$ cat src/rtl/calc_pkg.sv
// rtl/calc_pkg.sv - shared types and constants for the calculator operand sequencer.
package calc_pkg;

  localparam int WIDTH = 16;

  localparam logic [WIDTH-1:0] SAT_POS = 16'h7FFF;
  localparam logic [WIDTH-1:0] SAT_NEG = 16'h8000;

  typedef enum logic [1:0] {
    IDLE  = 2'd0,
    GOT_A = 2'd1,
    EXEC  = 2'd2,
    HOLD  = 2'd3
  } state_t;

  typedef struct packed {
    logic [WIDTH-1:0] sum;
    logic             carry;
    logic             ovf;
  } result_t;

endpackage

$ cat src/rtl/calc_addsub_core.sv
// rtl/calc_addsub_core.sv - combinational 16-bit add/subtract with carry and signed overflow.
// Saturating result when CALC_SAT_EN is defined.
module calc_addsub_core
  import calc_pkg::*;
(
  input  logic [WIDTH-1:0] a,
  input  logic [WIDTH-1:0] b,
  input  logic             sub,
  output logic [WIDTH-1:0] sum,
  output logic             carry,
  output logic             ovf
);

  logic [WIDTH-1:0] bx;
  logic [WIDTH:0]   full;

  // Subtraction is A + ~B + 1, so carry means "no borrow".
  assign bx    = sub ? ~b : b;
  assign full  = {1'b0, a} + {1'b0, bx} + {{WIDTH{1'b0}}, sub};
  assign carry = full[WIDTH];
  assign ovf   = (a[WIDTH-1] == bx[WIDTH-1]) && (full[WIDTH-1] != a[WIDTH-1]);

`ifdef CALC_SAT_EN
  always_comb begin
    sum = full[WIDTH-1:0];
    if (ovf) sum = a[WIDTH-1] ? SAT_NEG : SAT_POS;
  end
`else
  assign sum = full[WIDTH-1:0];
`endif

endmodule

$ cat src/rtl/calc_operand_seq.sv
// rtl/calc_operand_seq.sv - pairs operand words as A then B, launches one add/sub per pair.
// Optional saturation via CALC_SAT_EN (implemented in calc_addsub_core).
module calc_operand_seq
  import calc_pkg::*;
#(
  parameter int WIDTH         = 16,
  parameter bit CHAIN_DEFAULT = 1'b0
) (
  input  logic             clk,
  input  logic             rst_n,
  input  logic             in_valid,
  output logic             in_ready,
  input  logic [WIDTH-1:0] in_data,
  input  logic             op_sub,
  input  logic             chain,
  input  logic             clear,
  output logic             out_valid,
  input  logic             out_ready,
  output logic [WIDTH-1:0] out_sum,
  output logic             out_carry,
  output logic             out_ovf
);

  state_t           state, state_next;
  logic             ready_st;
  logic             xfer;
  logic [WIDTH-1:0] a_reg, b_reg, held, a_op;
  logic             sub_reg;
  logic             chain_en;
  result_t          res;
  result_t          core_res;

  assign in_ready = ready_st & rst_n;
  assign xfer     = in_valid & in_ready;
  assign a_op     = chain_en ? held : a_reg;

  calc_addsub_core u_core (
    .a     (a_op),
    .b     (b_reg),
    .sub   (sub_reg),
    .sum   (core_res.sum),
    .carry (core_res.carry),
    .ovf   (core_res.ovf)
  );

  always_ff @(posedge clk or negedge rst_n) begin
    if (!rst_n) state <= IDLE;
    else        state <= state_next;
  end

  always_comb begin
    state_next = state;
    ready_st   = 1'b0;
    case (state)
      IDLE: begin
        ready_st = 1'b1;
        if (in_valid) state_next = chain ? EXEC : GOT_A;
      end
      GOT_A: begin
        ready_st = 1'b1;
        if (in_valid) state_next = EXEC;
      end
      EXEC:    state_next = HOLD;
      HOLD:    if (out_ready) state_next = IDLE;
      default: state_next = IDLE;
    endcase
    if (clear) state_next = IDLE;
  end

  // chain_en selects the held result as operand A for the pending operation.
  always_ff @(posedge clk or negedge rst_n) begin
    if (!rst_n) begin
      a_reg     <= '0;
      b_reg     <= '0;
      sub_reg   <= 1'b0;
      chain_en  <= CHAIN_DEFAULT;
      held      <= '0;
      res       <= '0;
      out_valid <= 1'b0;
    end else if (clear) begin
      a_reg     <= '0;
      chain_en  <= CHAIN_DEFAULT;
      held      <= '0;
      res       <= '0;
      out_valid <= 1'b0;
    end else begin
      case (state)
        IDLE: begin
          if (xfer) begin
            if (chain) begin
              b_reg    <= in_data;
              sub_reg  <= op_sub;
              chain_en <= 1'b1;
            end else begin
              a_reg    <= in_data;
              chain_en <= 1'b0;
            end
          end
        end
        GOT_A: begin
          if (xfer) begin
            b_reg   <= in_data;
            sub_reg <= op_sub;
          end
        end
        EXEC: begin
          res       <= core_res;
          held      <= core_res.sum;
          out_valid <= 1'b1;
        end
        HOLD: begin
          if (out_ready) out_valid <= 1'b0;
        end
        default: ;
      endcase
    end
  end

  assign out_sum   = res.sum;
  assign out_carry = res.carry;
  assign out_ovf   = res.ovf;

endmodule

$ cat config.mk
export PLATFORM = asap7
export DESIGN_NAME = calc_operand_seq
export DESIGN_NICKNAME = d
export VERILOG_FILES = /design/src/rtl/calc_pkg.sv /design/src/rtl/calc_addsub_core.sv /design/src/rtl/calc_operand_seq.sv
export SDC_FILE = /design/constraint.sdc
export NUM_CORES = 1
export LEC_CHECK = 0
export ABC_AREA = 1
export BUFFER_PORTS_ARGS = -buffer_cell BUFx2_ASAP7_75t_R
export CAP_MARGIN = 20
export CORE_UTILIZATION = 65
export CORNER = TC
export DETAILED_ROUTE_END_ITERATION = 16
export PLACE_DENSITY = 0.95
export SYNTH_ARGS = -nofsm -noshare
export SYNTH_HDL_FRONTEND = slang
export SYNTH_HIERARCHICAL = 1
export SYNTH_MINIMUM_KEEP_SIZE = 0
export SYNTH_SLANG_ARGS = --single-unit
$ cat constraint.sdc
# times in ps, capacitances in fF
create_clock -name clk -period 670 [get_ports clk]
set_input_delay 134 -clock clk [delete_from_list [all_inputs] [get_ports clk]]
set_output_delay 134 -clock clk [all_outputs]
set_load 1 [all_outputs]
==> results of run 1 <==
## metrics by stage
stage	utilization [%]	instance area (um2)	setup slack [ps]
6_report	72.8	73.1	233
5_1_grt	72.8	73.1	217
4_1_cts	72.8	73.1	236
3_5_place_dp	72.0	72.3	244
3_3_place_gp	71.9	72.1	253
2_1_floorplan	-	68.9	284
## kinds of logic after synthesis
kind of cell | synth area share, %
DFF | 31.4
and+or+nand+nor | 22.4
adders and majority gates | 0.307
xor gates and xnor gates | 12.9
AOI/OAI and AO/OA | 24.1
other | 0.0658
buffers and inverters | 8.97
## final cells by class
cell class                 count  area share [%]
sequential                    55            28.5
multi-input combinational    335            54.2
tie                           55            3.29
tap                           74            2.95
inverter                      86            5.27
timing repair buffer          45            4.63
clock buffer                   6           0.778
clock inverter                 2           0.319
## where the power goes
part | switching, mW | internal [mW] | total [mW]
logic | 0.247 | 0.180 | 0.428
clock network | 0.0349 | 0.0163 | 0.0512
registers | 0.00964 | 0.0999 | 0.110
## worst paths after layout
path | cells past startpoint | slack, ps | to
max | 12 | 233 | held[13]$_DFFE_PN0P_
min | 1 | 55 | out_valid$_DFFE_PN0P_
max reg2reg | 12 | 233 | held[13]$_DFFE_PN0P_
min reg2reg | 1 | 55 | out_valid$_DFFE_PN0P_
max in group asynchronous | 2 | 507 | a_reg[11]$_DFFE_PN0P_
min in group asynchronous | 2 | 115 | held[1]$_DFFE_PN0P_
## per-layer routing
layer / track usage [%] / part of all wire [%]
M7: 0 / 0
M6: 0 / 0
M5: 2.15 / 2.3
M4: 2.43 / 11
M3: 21.9 / 51
M2: 23.8 / 36
## Yosys cell counts
master       number  area share (%)
INVx1            83             5.5
OAI21x1          78              14
DFFASRHQNx1      55              31
NAND2x1          55             7.2
NOR2x1           40             5.3
XOR2x2           37             8.9
OA21x2           23             3.5
NAND3x1          22             5.3
AO22x1           18             3.6
AOI21x1          15             2.6
BUFx2            11             1.2
XNOR2x2          11             2.7
NAND2x2           9             2.0
AND2x2            5            0.66
AO21x1            5            0.66
XOR2x1            5             1.3
NOR2x2            4            0.88
AND3x1            3            0.39
BUFx12f           3             1.2
BUFx4f            2            0.35
BUFx6f            2            0.44
AND4x1            1            0.15
FAx1              1            0.31
INVx2             1           0.088
INVx3             1            0.11
INVx4             1            0.13
NOR3x1            1            0.24
OR2x2             1            0.13
OR3x1             1            0.13
TIEHIx1           1           0.066
==> reports/summary.log, run 1 <==
[worst_setup_path] Worst Path Required 718 ps
[floorplanning] Die X 12.1 um
[finish] Cell Count, Final, Fillers Out 658
[sta] Worst Hold Slack 55.1 ps
[clocking] buffer depth of the longest clock path 2
[clocking] clock edge transition at the registers on the reported setup and hold paths 56 ps
[route] M2 layer wirelength in the final routing 428 um
[synth] synthesized area 66.5 um2
[floorplanning] Die Outline Area 147 um2
[finish] register area 20.8 um2
[floorplanning] initial core utilization 66.3%
[worst_setup_path] Setup CP Type register to register
[worst_setup_path] highest cell delay on the worst timing path 106 ps
[worst_hold_path] startpoint of the worst hold path out_valid$_DFFE_PN0P_
[place] final HPWL from detailed placement 955 um
[route] Detailed Route WL 1.19 mm
[finish] fraction of final layout cells sized beyond drive strength 1 25.0%
[grt] wire length of the first global-routing pass 2.01 mm
[place] final weighted congestion in routability-driven placement 0.581
[sta] unrepaired setup endpoints after global routing no
[synth] Synth Warn # 33
[sta] skew final 8.25 ps
[clocking] setup bufs post-CTS 0
[route] M4 routed WL 132 um
[grt] via count of the first global-routing pass 4,229
[place] number of I/O port buffers 42
[power_and_ir_drop] VDD IR max 2.66 mV
[floorplanning] Std-Cell Rows 37
[worst_setup_path] CP top delay family simple AND/OR/NAND/NOR gates
[sta] remaining max-slew budget at the tightest pin 37.5%
[clocking] cts-stage hold buffer count 0
[finish] Antenna Diode Count 0
[sta] final-report max-slew violation count 0
[worst_setup_path] Worst setup EP type register
[place] cell count after placement 650
[sta] final setup fails 0
[worst_hold_path] class of the tightest hold or removal check register to register
[clocking] root cell of the clock tree BUFx2
[finish] most common cell after layout, fill and taps aside INVx1
[synth] register bit count reported by yosys 55
[grt] Global Route Usage Sum 10.4%
[sta] time the worst path needs with I/O delays and setup 437 ps
[route] M3 layer wire length in the routed design 606 um
[power_and_ir_drop] cell area power density 8050 mW/mm2
[worst_setup_path] Critical Path, Cell by Cell BUFx3, NAND2x1, OA21x2, XOR2x2, NAND2x1, NOR2x1, NAND2x1, INVx1, NAND2x1, NAND3x1, NAND2x2, AO22x1
[worst_setup_path] launching instance or port of the critical path chain_en$_DFFE_PN0P_
[worst_setup_path] reg-to-reg critical path startpoint chain_en$_DFFE_PN0P_
[route] vias 4,382
[clocking] count of instances resized after the clock tree is built 0
[floorplanning] die height 12.1 um
[worst_setup_path] crit path max-delay cell type DFFASRHQNx1
[route] Avg Vias per Cell 6.66
[worst_setup_path] data arrival time of the critical path 485 ps
[power_and_ir_drop] reported leakage power 48.4 nW
[finish] total area of multi-input combinational cells 39.6 um2
[worst_setup_path] Worst setup SP type register
[grt] pin count of the biggest net entering global routing 56
[route] number of nets still failing antenna checks after routing 0
[synth] proportion of synthesized chip area in sequential cells 31.4%
[clocking] TritonCTS Buffers 5
[route] first-pass detailed-route iteration total 4
[sta] Highest Clock Rate 2290 MHz
[synth] average instance area after synthesis 0.134 um2
[sta] transition at the pin with the smallest max-transition slack 200 ps
[grt] total overflow reported by the global router 0
[route] DRC violation total after the first TritonRoute iteration 42
[sta] Total Negative Setup Slacks 0 ps
[finish] top library cells by usage in the layout, fill and taps aside 83 x INVx1, 78 x OAI21x1, 55 x NAND2x1, 55 x DFFASRHQNx1, 55 x TIEHIx1
[power_and_ir_drop] total design power 0.588 mW
[worst_setup_path] WP buf/inv 2
[finish] Filler Cell Count 473
[floorplanning] standard cell core area 100 um2
[sta] share of the clock period used by the worst path after layout 65.2%
[synth] Synth Instances 495
[route] routed wire length per instance 1.81 um
[finish] synth-to-layout area growth 9.91%
[clocking] number of H-tree branching levels 2
[floorplanning] top-level I/O count 43
[worst_setup_path] Top cell by count, worst path NAND2x1
[clocking] Clock Latency Late Sink 63 ps
[clocking] clock tree from TritonCTS built
[outcome] result of the run completed
[synth] count of cell types in the netlist 30
[job] number of max-cap violations 0
[finish] final layout net count 607
[sta] count of final hold-check violations 0
[clocking] Num Clock Sinks 55
[route] DRC Markers 0
[worst_setup_path] largest driver fanout on the critical path 24
Power figures use the tool's default switching activity.
==> run 2, diff against run 1 <==
--- a/config.mk
+++ b/config.mk
@@ -8,10 +8,10 @@
 export ABC_AREA = 1
 export BUFFER_PORTS_ARGS = -buffer_cell BUFx2_ASAP7_75t_R
 export CAP_MARGIN = 20
-export CORE_UTILIZATION = 65
+export CORE_UTILIZATION = 55
 export CORNER = TC
 export DETAILED_ROUTE_END_ITERATION = 16
-export PLACE_DENSITY = 0.95
+export PLACE_DENSITY = 0.88
 export SYNTH_ARGS = -nofsm -noshare
 export SYNTH_HDL_FRONTEND = slang
 export SYNTH_HIERARCHICAL = 1
==> constraint.sdc (replaced) <==
# times in ps, capacitances in fF
create_clock -name clk -period 390 [get_ports clk]
set_input_delay 78 -clock clk [delete_from_list [all_inputs] [get_ports clk]]
set_output_delay 78 -clock clk [all_outputs]
set_load 1 [all_outputs]
==> reports/summary.log, run 2 (same netlist as run 1, synthesis figures left out) <==
[grt] pin count of the biggest net entering global routing 56 [unchanged]
[route] DRC Markers 0 [unchanged]
[place] worst setup slack after placement 21.1 ps [was 244 ps]
[clocking] clock tree from TritonCTS built [unchanged]
[worst_setup_path] Worst setup EP type register [unchanged]
[floorplanning] Std-Cell Rows 40 [was 37]
[sta] share of the clock period used by the worst path after layout 95.9% [was 65.2%]
[sta] Highest Clock Rate 2670 MHz [was 2290 MHz]
[worst_setup_path] Top cell by count, worst path NAND2x1 [unchanged]
[worst_setup_path] endpoint of the lowest-slack register-to-register path held[13]$_DFFE_PN0P_ [unchanged]
[sta] count of final hold-check violations 0 [unchanged]
[worst_setup_path] data arrival time of the critical path 419 ps [was 485 ps]
[worst_setup_path] Worst Path Required 435 ps [was 718 ps]
[worst_setup_path] largest driver fanout on the critical path 23 [was 24]
[sta] transition at the pin with the smallest max-transition slack 182 ps [was 200 ps]
[route] first-pass detailed-route iteration total 3 [was 4]
[clocking] Clock Latency Late Sink 62 ps [was 63 ps]
[place] cell area after placement 73.1 um2 [was 72.3 um2]
[floorplanning] standard cell core area 118 um2 [was 100 um2]
[sta] skew final 5.28 ps [was 8.25 ps]
[sta] remaining max-slew budget at the tightest pin 43.3% [was 37.5%]
[finish] synth-to-layout area growth 11.6% [was 9.91%]
[place] number of I/O port buffers 42 [unchanged]
[route] DRC violation total after the first TritonRoute iteration 47 [was 42]
[power_and_ir_drop] sequential fraction of design power 18.3% [was 18.6%]
[sta] unrepaired setup endpoints after global routing no [unchanged]
[job] number of max-cap violations 0 [unchanged]
[route] number of nets still failing antenna checks after routing 0 [unchanged]
[grt] total overflow reported by the global router 0 [unchanged]
[finish] final non-filler cell area 74.2 um2 [was 73.1 um2]
[route] routed wire length per instance 1.76 um [was 1.81 um]
[route] Avg Vias per Cell 6.46 [was 6.66]
[clocking] clock edge transition at the registers on the reported setup and hold paths 33 ps [was 56 ps]
[power_and_ir_drop] combinational share of power 72.4% [was 72.7%]
[route] Detailed Route WL 1.18 mm [was 1.19 mm]
[clocking] setup bufs post-CTS 0 [unchanged]
[sta] final setup fails 0 [unchanged]
[floorplanning] top-level I/O count 43 [unchanged]
[worst_setup_path] reg2reg path depth 12 [unchanged]
[finish] Antenna Diode Count 0 [unchanged]
[grt] wire length of the first global-routing pass 1.99 mm [was 2.01 mm]
[clocking] root cell of the clock tree BUFx4 [was BUFx2]
[worst_setup_path] Worst setup SP type register [unchanged]
[worst_setup_path] crit path max-delay cell type DFFASRHQNx1 [unchanged]
[sta] Worst Setup Slack, final 16.1 ps [was 233 ps]
[worst_setup_path] CP top delay family simple AND/OR/NAND/NOR gates [unchanged]
[finish] most common cell after layout, fill and taps aside INVx1 [unchanged]
[clocking] Num Clock Sinks 55 [unchanged]
[sta] Total Negative Setup Slacks 0 ps [unchanged]
[grt] Global Route Usage Sum 9.02% [was 10.4%]
[route] vias 4,319 [was 4,382]
[clocking] number of H-tree branching levels 2 [unchanged]
[finish] final layout net count 612 [was 607]
[power_and_ir_drop] Switch Pwr 0.502 mW [was 0.292 mW]
[sta] time the worst path needs with I/O delays and setup 374 ps [was 437 ps]
[floorplanning] initial core utilization 56.2% [was 66.3%]
[power_and_ir_drop] Power Internal 0.522 mW [was 0.296 mW]
[power_and_ir_drop] reported leakage power 49.6 nW [was 48.4 nW]
[grt] via count of the first global-routing pass 4,133 [was 4,229]
[worst_setup_path] Critical Path, Cell by Cell BUFx6f, NAND2x1, OA21x2, XOR2x2, NAND2x1, NOR2x1, NAND2x1, INVx1, NAND2x1, NAND3x1, NAND2x2, AO22x1 [was BUFx3, NAND2x1, OA21x2, XOR2x2, NAND2x1, NOR2x1, NAND2x1, INVx1, NAND2x1, NAND3x1, NAND2x2, AO22x1]
[sta] final-report max-slew violation count 0 [unchanged]
[worst_setup_path] number of cells on the critical path 12 [unchanged]
[worst_setup_path] Setup CP Type register to register [unchanged]
[clocking] count of instances resized after the clock tree is built 0 [unchanged]
[power_and_ir_drop] cell area power density 13,800 mW/mm2 [was 8050 mW/mm2]
[clocking] cts-stage hold buffer count 0 [unchanged]
[clocking] TritonCTS Buffers 5 [unchanged]
[place] final HPWL from detailed placement 962 um [was 955 um]
[worst_setup_path] highest cell delay on the worst timing path 80 ps [was 106 ps]
[place] final weighted congestion in routability-driven placement 0.549 [was 0.581]
[finish] Layout Utilization 62.7% [was 72.8%]
[clocking] buffer depth of the longest clock path 2 [unchanged]
[worst_hold_path] number of cells on the worst hold path 3 [was 1]
[floorplanning] die height 13.0 um [was 12.1 um]
[finish] fraction of final layout cells sized beyond drive strength 1 25.6% [was 25.0%]
[finish] top library cells by usage in the layout, fill and taps aside 83 x INVx1, 78 x OAI21x1, 55 x NAND2x1, 55 x DFFASRHQNx1, 55 x TIEHIx1 [unchanged]
[worst_setup_path] launching instance or port of the critical path chain_en$_DFFE_PN0P_ [unchanged]
[outcome] result of the run completed [unchanged]
[worst_setup_path] reg-to-reg critical path startpoint chain_en$_DFFE_PN0P_ [unchanged]
[floorplanning] Die Outline Area 169 um2 [was 147 um2]
[worst_setup_path] reg-to-reg setup timing slack 16 ps [was 233 ps]
[worst_hold_path] class of the tightest hold or removal check primary input to register [was register to register]
[finish] Cell Count, Final, Fillers Out 669 [was 658]
[place] cell count after placement 661 [was 650]
[power_and_ir_drop] clock share of power 9.3% [was 8.7%]
[worst_setup_path] WP buf/inv 2 [unchanged]
[floorplanning] Die X 13.0 um [was 12.1 um]
[worst_setup_path] timing endpoint of the critical path held[13]$_DFFE_PN0P_ [unchanged]
[power_and_ir_drop] switching part of the total 49.0% [was 49.6%]
[power_and_ir_drop] VDD IR max 4.55 mV [was 2.66 mV]
## run 2: stage by stage
stage | total power [mW] | hold slack (ps)
final | 1.02 | 30.2
after detailed placement | 0.931 | 57.6
after global placement | 0.917 | 56.9
after floorplan | 0.853 | 54.8
after CTS | 1.02 | 30.2
after global routing | 1.06 | 29.8
## run 2: worst min-delay path by stage
stage / from / endpoint / slack [ps]
after global placement: out_valid$_DFFE_PN0P_ / out_valid$_DFFE_PN0P_ / 57
after floorplan: out_valid$_DFFE_PN0P_ / out_valid$_DFFE_PN0P_ / 55
after global routing: in_data[6] / b_reg[6]$_DFFE_PN0P_ / 30
after CTS: op_sub / sub_reg$_DFFE_PN0P_ / 30
after detailed placement: out_valid$_DFFE_PN0P_ / out_valid$_DFFE_PN0P_ / 58
final: op_sub / sub_reg$_DFFE_PN0P_ / 30
## run 2: worst register-to-register path, stage delays in order (launching register included)
cell and delay (ps):
DFFASRHQNx1 80, BUFx6f 38, NAND2x1 25, OA21x2 32
XOR2x2 35, NAND2x1 27, NOR2x1 23, NAND2x1 22
INVx1 13, NAND2x1 14, NAND3x1 17, NAND2x2 12
AO22x1 22
## run 2: final cells by class
type / instances / area [um2]
clock buffer: 6 / 0.685
clock inverter: 2 / 0.452
fill: 579 / 44.2
inverter: 86 / 3.85
multi-input combinational: 335 / 39.6
sequential: 55 / 20.8
tap: 80 / 2.33
tie: 55 / 2.41
timing repair buffer: 50 / 3.99
## run 2: power groups by stage
stage / clock, mW / combinational [mW] / sequential, mW
4_1_cts: 0.0960 / 0.740 / 0.188
3_3_place_gp: 0 / 0.725 / 0.192
6_report: 0.0950 / 0.742 / 0.188
2_1_floorplan: 0 / 0.665 / 0.188
3_5_place_dp: 0 / 0.738 / 0.192
5_1_grt: 0.100 / 0.775 / 0.189
## run 2: metal layers
layer / up-vias / wire [um] / track usage, %
M1: 1687 / - / -
M2: 2368 / 426 / 21.0
M3: 234 / 635 / 19.2
M4: 30 / 92 / 1.79
M5: 0 / 26 / 1.80
M6: 0 / 0 / 0
M7: - / 0 / 0
==> run 3, diff against run 2 <==
--- a/config.mk
+++ b/config.mk
@@ -5,7 +5,6 @@
 export SDC_FILE = /design/constraint.sdc
 export NUM_CORES = 1
 export LEC_CHECK = 0
-export ABC_AREA = 1
 export BUFFER_PORTS_ARGS = -buffer_cell BUFx2_ASAP7_75t_R
 export CAP_MARGIN = 20
 export CORE_UTILIZATION = 55
==> reports/summary.log, run 3 <==
[sta] remaining max-slew budget at the tightest pin 50.7% [was 43.3%]
[grt] total overflow reported by the global router 0 [unchanged]
[synth] average instance area after synthesis 0.131 um2 [was 0.134 um2]
[synth] register bit count reported by yosys 55 [unchanged]
[synth] most instantiated flip-flop cell in the synthesis netlist DFFASRHQNx1 [unchanged]
[power_and_ir_drop] cell area power density 10,200 mW/mm2 [was 13,800 mW/mm2]
[worst_setup_path] Worst setup SP type register [unchanged]
[clocking] Clock Latency Late Sink 61 ps [was 62 ps]
[worst_hold_path] class of the tightest hold or removal check primary input to asynchronous set/reset pin [was primary input to register]
[route] DRC Markers 0 [unchanged]
[route] first-pass detailed-route iteration total 4 [was 3]
[sta] Worst Hold Slack 5.93 ps [was 30.2 ps]
[sta] Total Negative Setup Slacks -50.4 ps [was 0 ps]
[outcome] violations in the final reports setup timing
[sta] transition at the pin with the smallest max-transition slack 158 ps [was 182 ps]
[place] number of I/O port buffers 42 [unchanged]
[route] vias 5,042 [was 4,319]
[synth] cell types with the largest area share after synthesis DFFASRHQNx1 32%, XNOR2x2 7.4%, OA21x2 6.9% [was DFFASRHQNx1 31%, OAI21x1 14%, XOR2x2 8.9%]
[synth] synthesized area 65.3 um2 [was 66.5 um2]
[power_and_ir_drop] VDD IR max 3.93 mV [was 4.55 mV]
[worst_setup_path] Setup CP Type register to register [unchanged]
[worst_setup_path] largest driver fanout on the critical path 5 [was 23]
[sta] skew final 4.65 ps [was 5.28 ps]
[place] worst setup slack after placement -11.8 ps [was 21.1 ps]
[grt] pin count of the biggest net entering global routing 54 [was 56]
[sta] unrepaired setup endpoints after global routing yes [was no]
[clocking] number of H-tree branching levels 2 [unchanged]
[clocking] clock edge transition at the registers on the reported setup and hold paths 33 ps [about the same]
[sta] time the worst path needs with I/O delays and setup 401 ps [was 374 ps]
[finish] fraction of final layout cells sized beyond drive strength 1 41.1% [was 25.6%]
[synth] share of flip-flops with an asynchronous set or reset 100% [unchanged]
[clocking] TritonCTS Buffers 5 [unchanged]
[finish] top library cells by usage in the layout, fill and taps aside 75 x INVx1, 55 x DFFASRHQNx1, 55 x TIEHIx1 [was 83 x INVx1, 78 x OAI21x1, 55 x NAND2x1, 55 x DFFASRHQNx1, 55 x TIEHIx1]
[sta] final setup fails 10 [was 0]
[clocking] root cell of the clock tree BUFx4 [unchanged]
[synth] count of cell types in the netlist 42 [was 30]
[grt] wire length of the first global-routing pass 2.18 mm [was 1.99 mm]
[synth] Synth Instances 497 [was 495]
[power_and_ir_drop] reported leakage power 57.6 nW [was 49.6 nW]
[worst_setup_path] Worst setup EP type register [unchanged]
[sta] Highest Clock Rate 2490 MHz [was 2670 MHz]
[route] M4 routed WL 140 um [was 92 um]
[sta] Worst Setup Slack, final -10.8 ps [was 16.1 ps]
[job] number of max-cap violations 0 [unchanged]
[clocking] cts-stage hold buffer count 0 [unchanged]
[outcome] result of the run finished, violations left [was completed]
[finish] most common cell after layout, fill and taps aside INVx1 [unchanged]
[synth] library cell with the highest instance count after synthesis INVx1 [unchanged]
[route] M2 layer wirelength in the final routing 466 um [was 426 um]
[floorplanning] initial core utilization 55.7% [was 56.2%]
[synth] top cell type's share of synthesized area 31.9% [was 31.4%]
[finish] Filler Cell Count 552 [was 579]
[place] final HPWL from detailed placement 1.03 mm [was 962 um]
[floorplanning] Die X 12.9 um [was 13.0 um]
[worst_setup_path] Worst Path Required 446 ps [was 435 ps]
[synth] most area-hungry cell type in the Yosys netlist DFFASRHQNx1 [unchanged]
[route] DRC violation total after the first TritonRoute iteration 141 [was 47]
[synth] Synth Warn # 33 [unchanged]
[route] top layer used by detailed routing M5 [unchanged]
[sta] final-report max-slew violation count 0 [unchanged]
[sta] share of the clock period used by the worst path after layout 103% [was 95.9%]
[route] number of nets still failing antenna checks after routing 0 [unchanged]
[route] routed wire length per instance 1.93 um [was 1.76 um]
[power_and_ir_drop] total design power 0.771 mW [was 1.02 mW]
[worst_setup_path] data arrival time of the critical path 457 ps [was 419 ps]
[clocking] clock tree from TritonCTS built [unchanged]
[synth] synth cell count leaders 76 x INVx1, 55 x DFFASRHQNx1, 44 x OA21x2, 40 x NAND2x1, 37 x AO21x1 [was 83 x INVx1, 78 x OAI21x1, 55 x DFFASRHQNx1, 55 x NAND2x1, 40 x NOR2x1]
[sta] count of final hold-check violations 0 [unchanged]
[grt] via count of the first global-routing pass 4,482 [was 4,133]
[place] cell area after placement 73.9 um2 [was 73.1 um2]
[route] M3 layer wire length in the routed design 700 um [was 635 um]
[route] Detailed Route WL 1.35 mm [was 1.18 mm]
[finish] final layout net count 641 [was 612]
[floorplanning] standard cell core area 117 um2 [was 118 um2]
[route] Avg Vias per Cell 7.22 [was 6.46]
[clocking] Num Clock Sinks 55 [unchanged]
[synth] proportion of synthesized chip area in sequential cells 31.9% [was 31.4%]
[clocking] buffer depth of the longest clock path 2 [unchanged]
[floorplanning] top-level I/O count 43 [unchanged]
[floorplanning] Die Outline Area 166 um2 [was 169 um2]
[finish] Antenna Diode Count 0 [unchanged]
[grt] Global Route Usage Sum 9.99% [was 9.02%]
[floorplanning] Std-Cell Rows 40 [unchanged]
[place] final weighted congestion in routability-driven placement 0.591 [was 0.549]
[finish] final non-filler cell area 75.6 um2 [was 74.2 um2]
[floorplanning] die height 12.9 um [was 13.0 um]
[finish] synth-to-layout area growth 15.6% [was 11.6%]
[run 3: changes by cell type in the layout (fill, tap and decap cells not counted), sizes merged, moves of 17 or more]
cell / delta
AND2: +21
AND3: +17
AO21: +32
AO221: +17
AO32: +22
BUF: +35
NAND2: -24
NAND3: -17
NOR2: -36
OA21: +21
OAI21: -75
XNOR2: +22
XOR2: -31
[run 3: layer usage]
metal / up-vias / GRT usage (%)
M2: 2720 / 22.8
M1: 1892 / -
M5: 0 / 2.29
M6: 0 / 0
M3: 372 / 21.4
M7: - / 0
M4: 58 / 2.12
[run 3: cell families (layout without fill, tap and decap cells)]
family                     count (synthesis)  in the layout  share of synthesized area (%)
other                                      1             55                         0.0669
AOI/OAI and AO/OA                        167            167                           29.5
and+or+nand+nor                          121            121                           17.5
adders and majority gates                  4              4                          0.915
xor gates and xnor gates                  44             44                           10.9
DFF                                       55             55                           31.9
buffers and inverters                    105            172                           9.22
[run 3: metrics by stage]
| stage | utilization [%] | instances |
|---|---|---|
| finish | 64.5 | 698 |
| global route | 64.5 | 698 |
| floorplan | - | 551 |
| detailed placement | 63.0 | 683 |
| CTS | 64.2 | 696 |
| global placement | 63.0 | 683 |
[run 3: path summary, 6_finish.rpt]
path | startpoint | slack (ps) | cells past startpoint | to
worst max-delay path | chain_en$_DFFE_PN0P_ | -11 | 12 | held[14]$_DFFE_PN0P_
worst min-delay path | rst_n | 6 | 1 | state[0]$_DFFE_PN0P_
worst max register to register | chain_en$_DFFE_PN0P_ | -11 | 12 | held[14]$_DFFE_PN0P_
worst min register to register | b_reg[9]$_DFFE_PN0P_ | 69 | 2 | b_reg[9]$_DFFE_PN0P_
max in group asynchronous | rst_n | 281 | 2 | b_reg[2]$_DFFE_PN0P_
min in group clk | clear | 22 | 2 | out_valid$_DFFE_PN0P_
[run 3: power by group]
| group | switching (mW) | internal, mW |
|---|---|---|
| Sequential | 0.0162 | 0.154 |
| Combinational | 0.241 | 0.272 |
| Clock | 0.0575 | 0.0292 |
| Total | 0.315 | 0.456 |
[run 3: final cells by class]
cell class	count	area, um2	area share, %
Multi-Input combinational cell	336	38.5	50.9
Sequential cell	55	20.8	27.6
Timing Repair Buffer	85	7.17	9.49
Inverter	79	3.51	4.65
Tie cell	55	2.41	3.18
Tap cell	80	2.33	3.09
Clock buffer	6	0.583	0.772
Clock inverter	2	0.204	0.270
[run 3: timing repair]
action,CTS,global route
resized for setup,3,2
endpoints found under the hold margin,0,0
pin swaps,8,10
setup buffers,3,2
cloned,2,0
setup endpoints to repair,11,12
[run 3: critical path, cell delays in order (launching register included)]
cell	delay, ps
DFFASRHQNx1	65
BUFx6f	25
OA21x2	25
AND2x2	20
AO21x1	25
FAx1	28
INVx1	13
OR5x1	45
OA211x2	41
OA211x2	32
OA21x2	26
XOR2x1	24
AO22x2	25
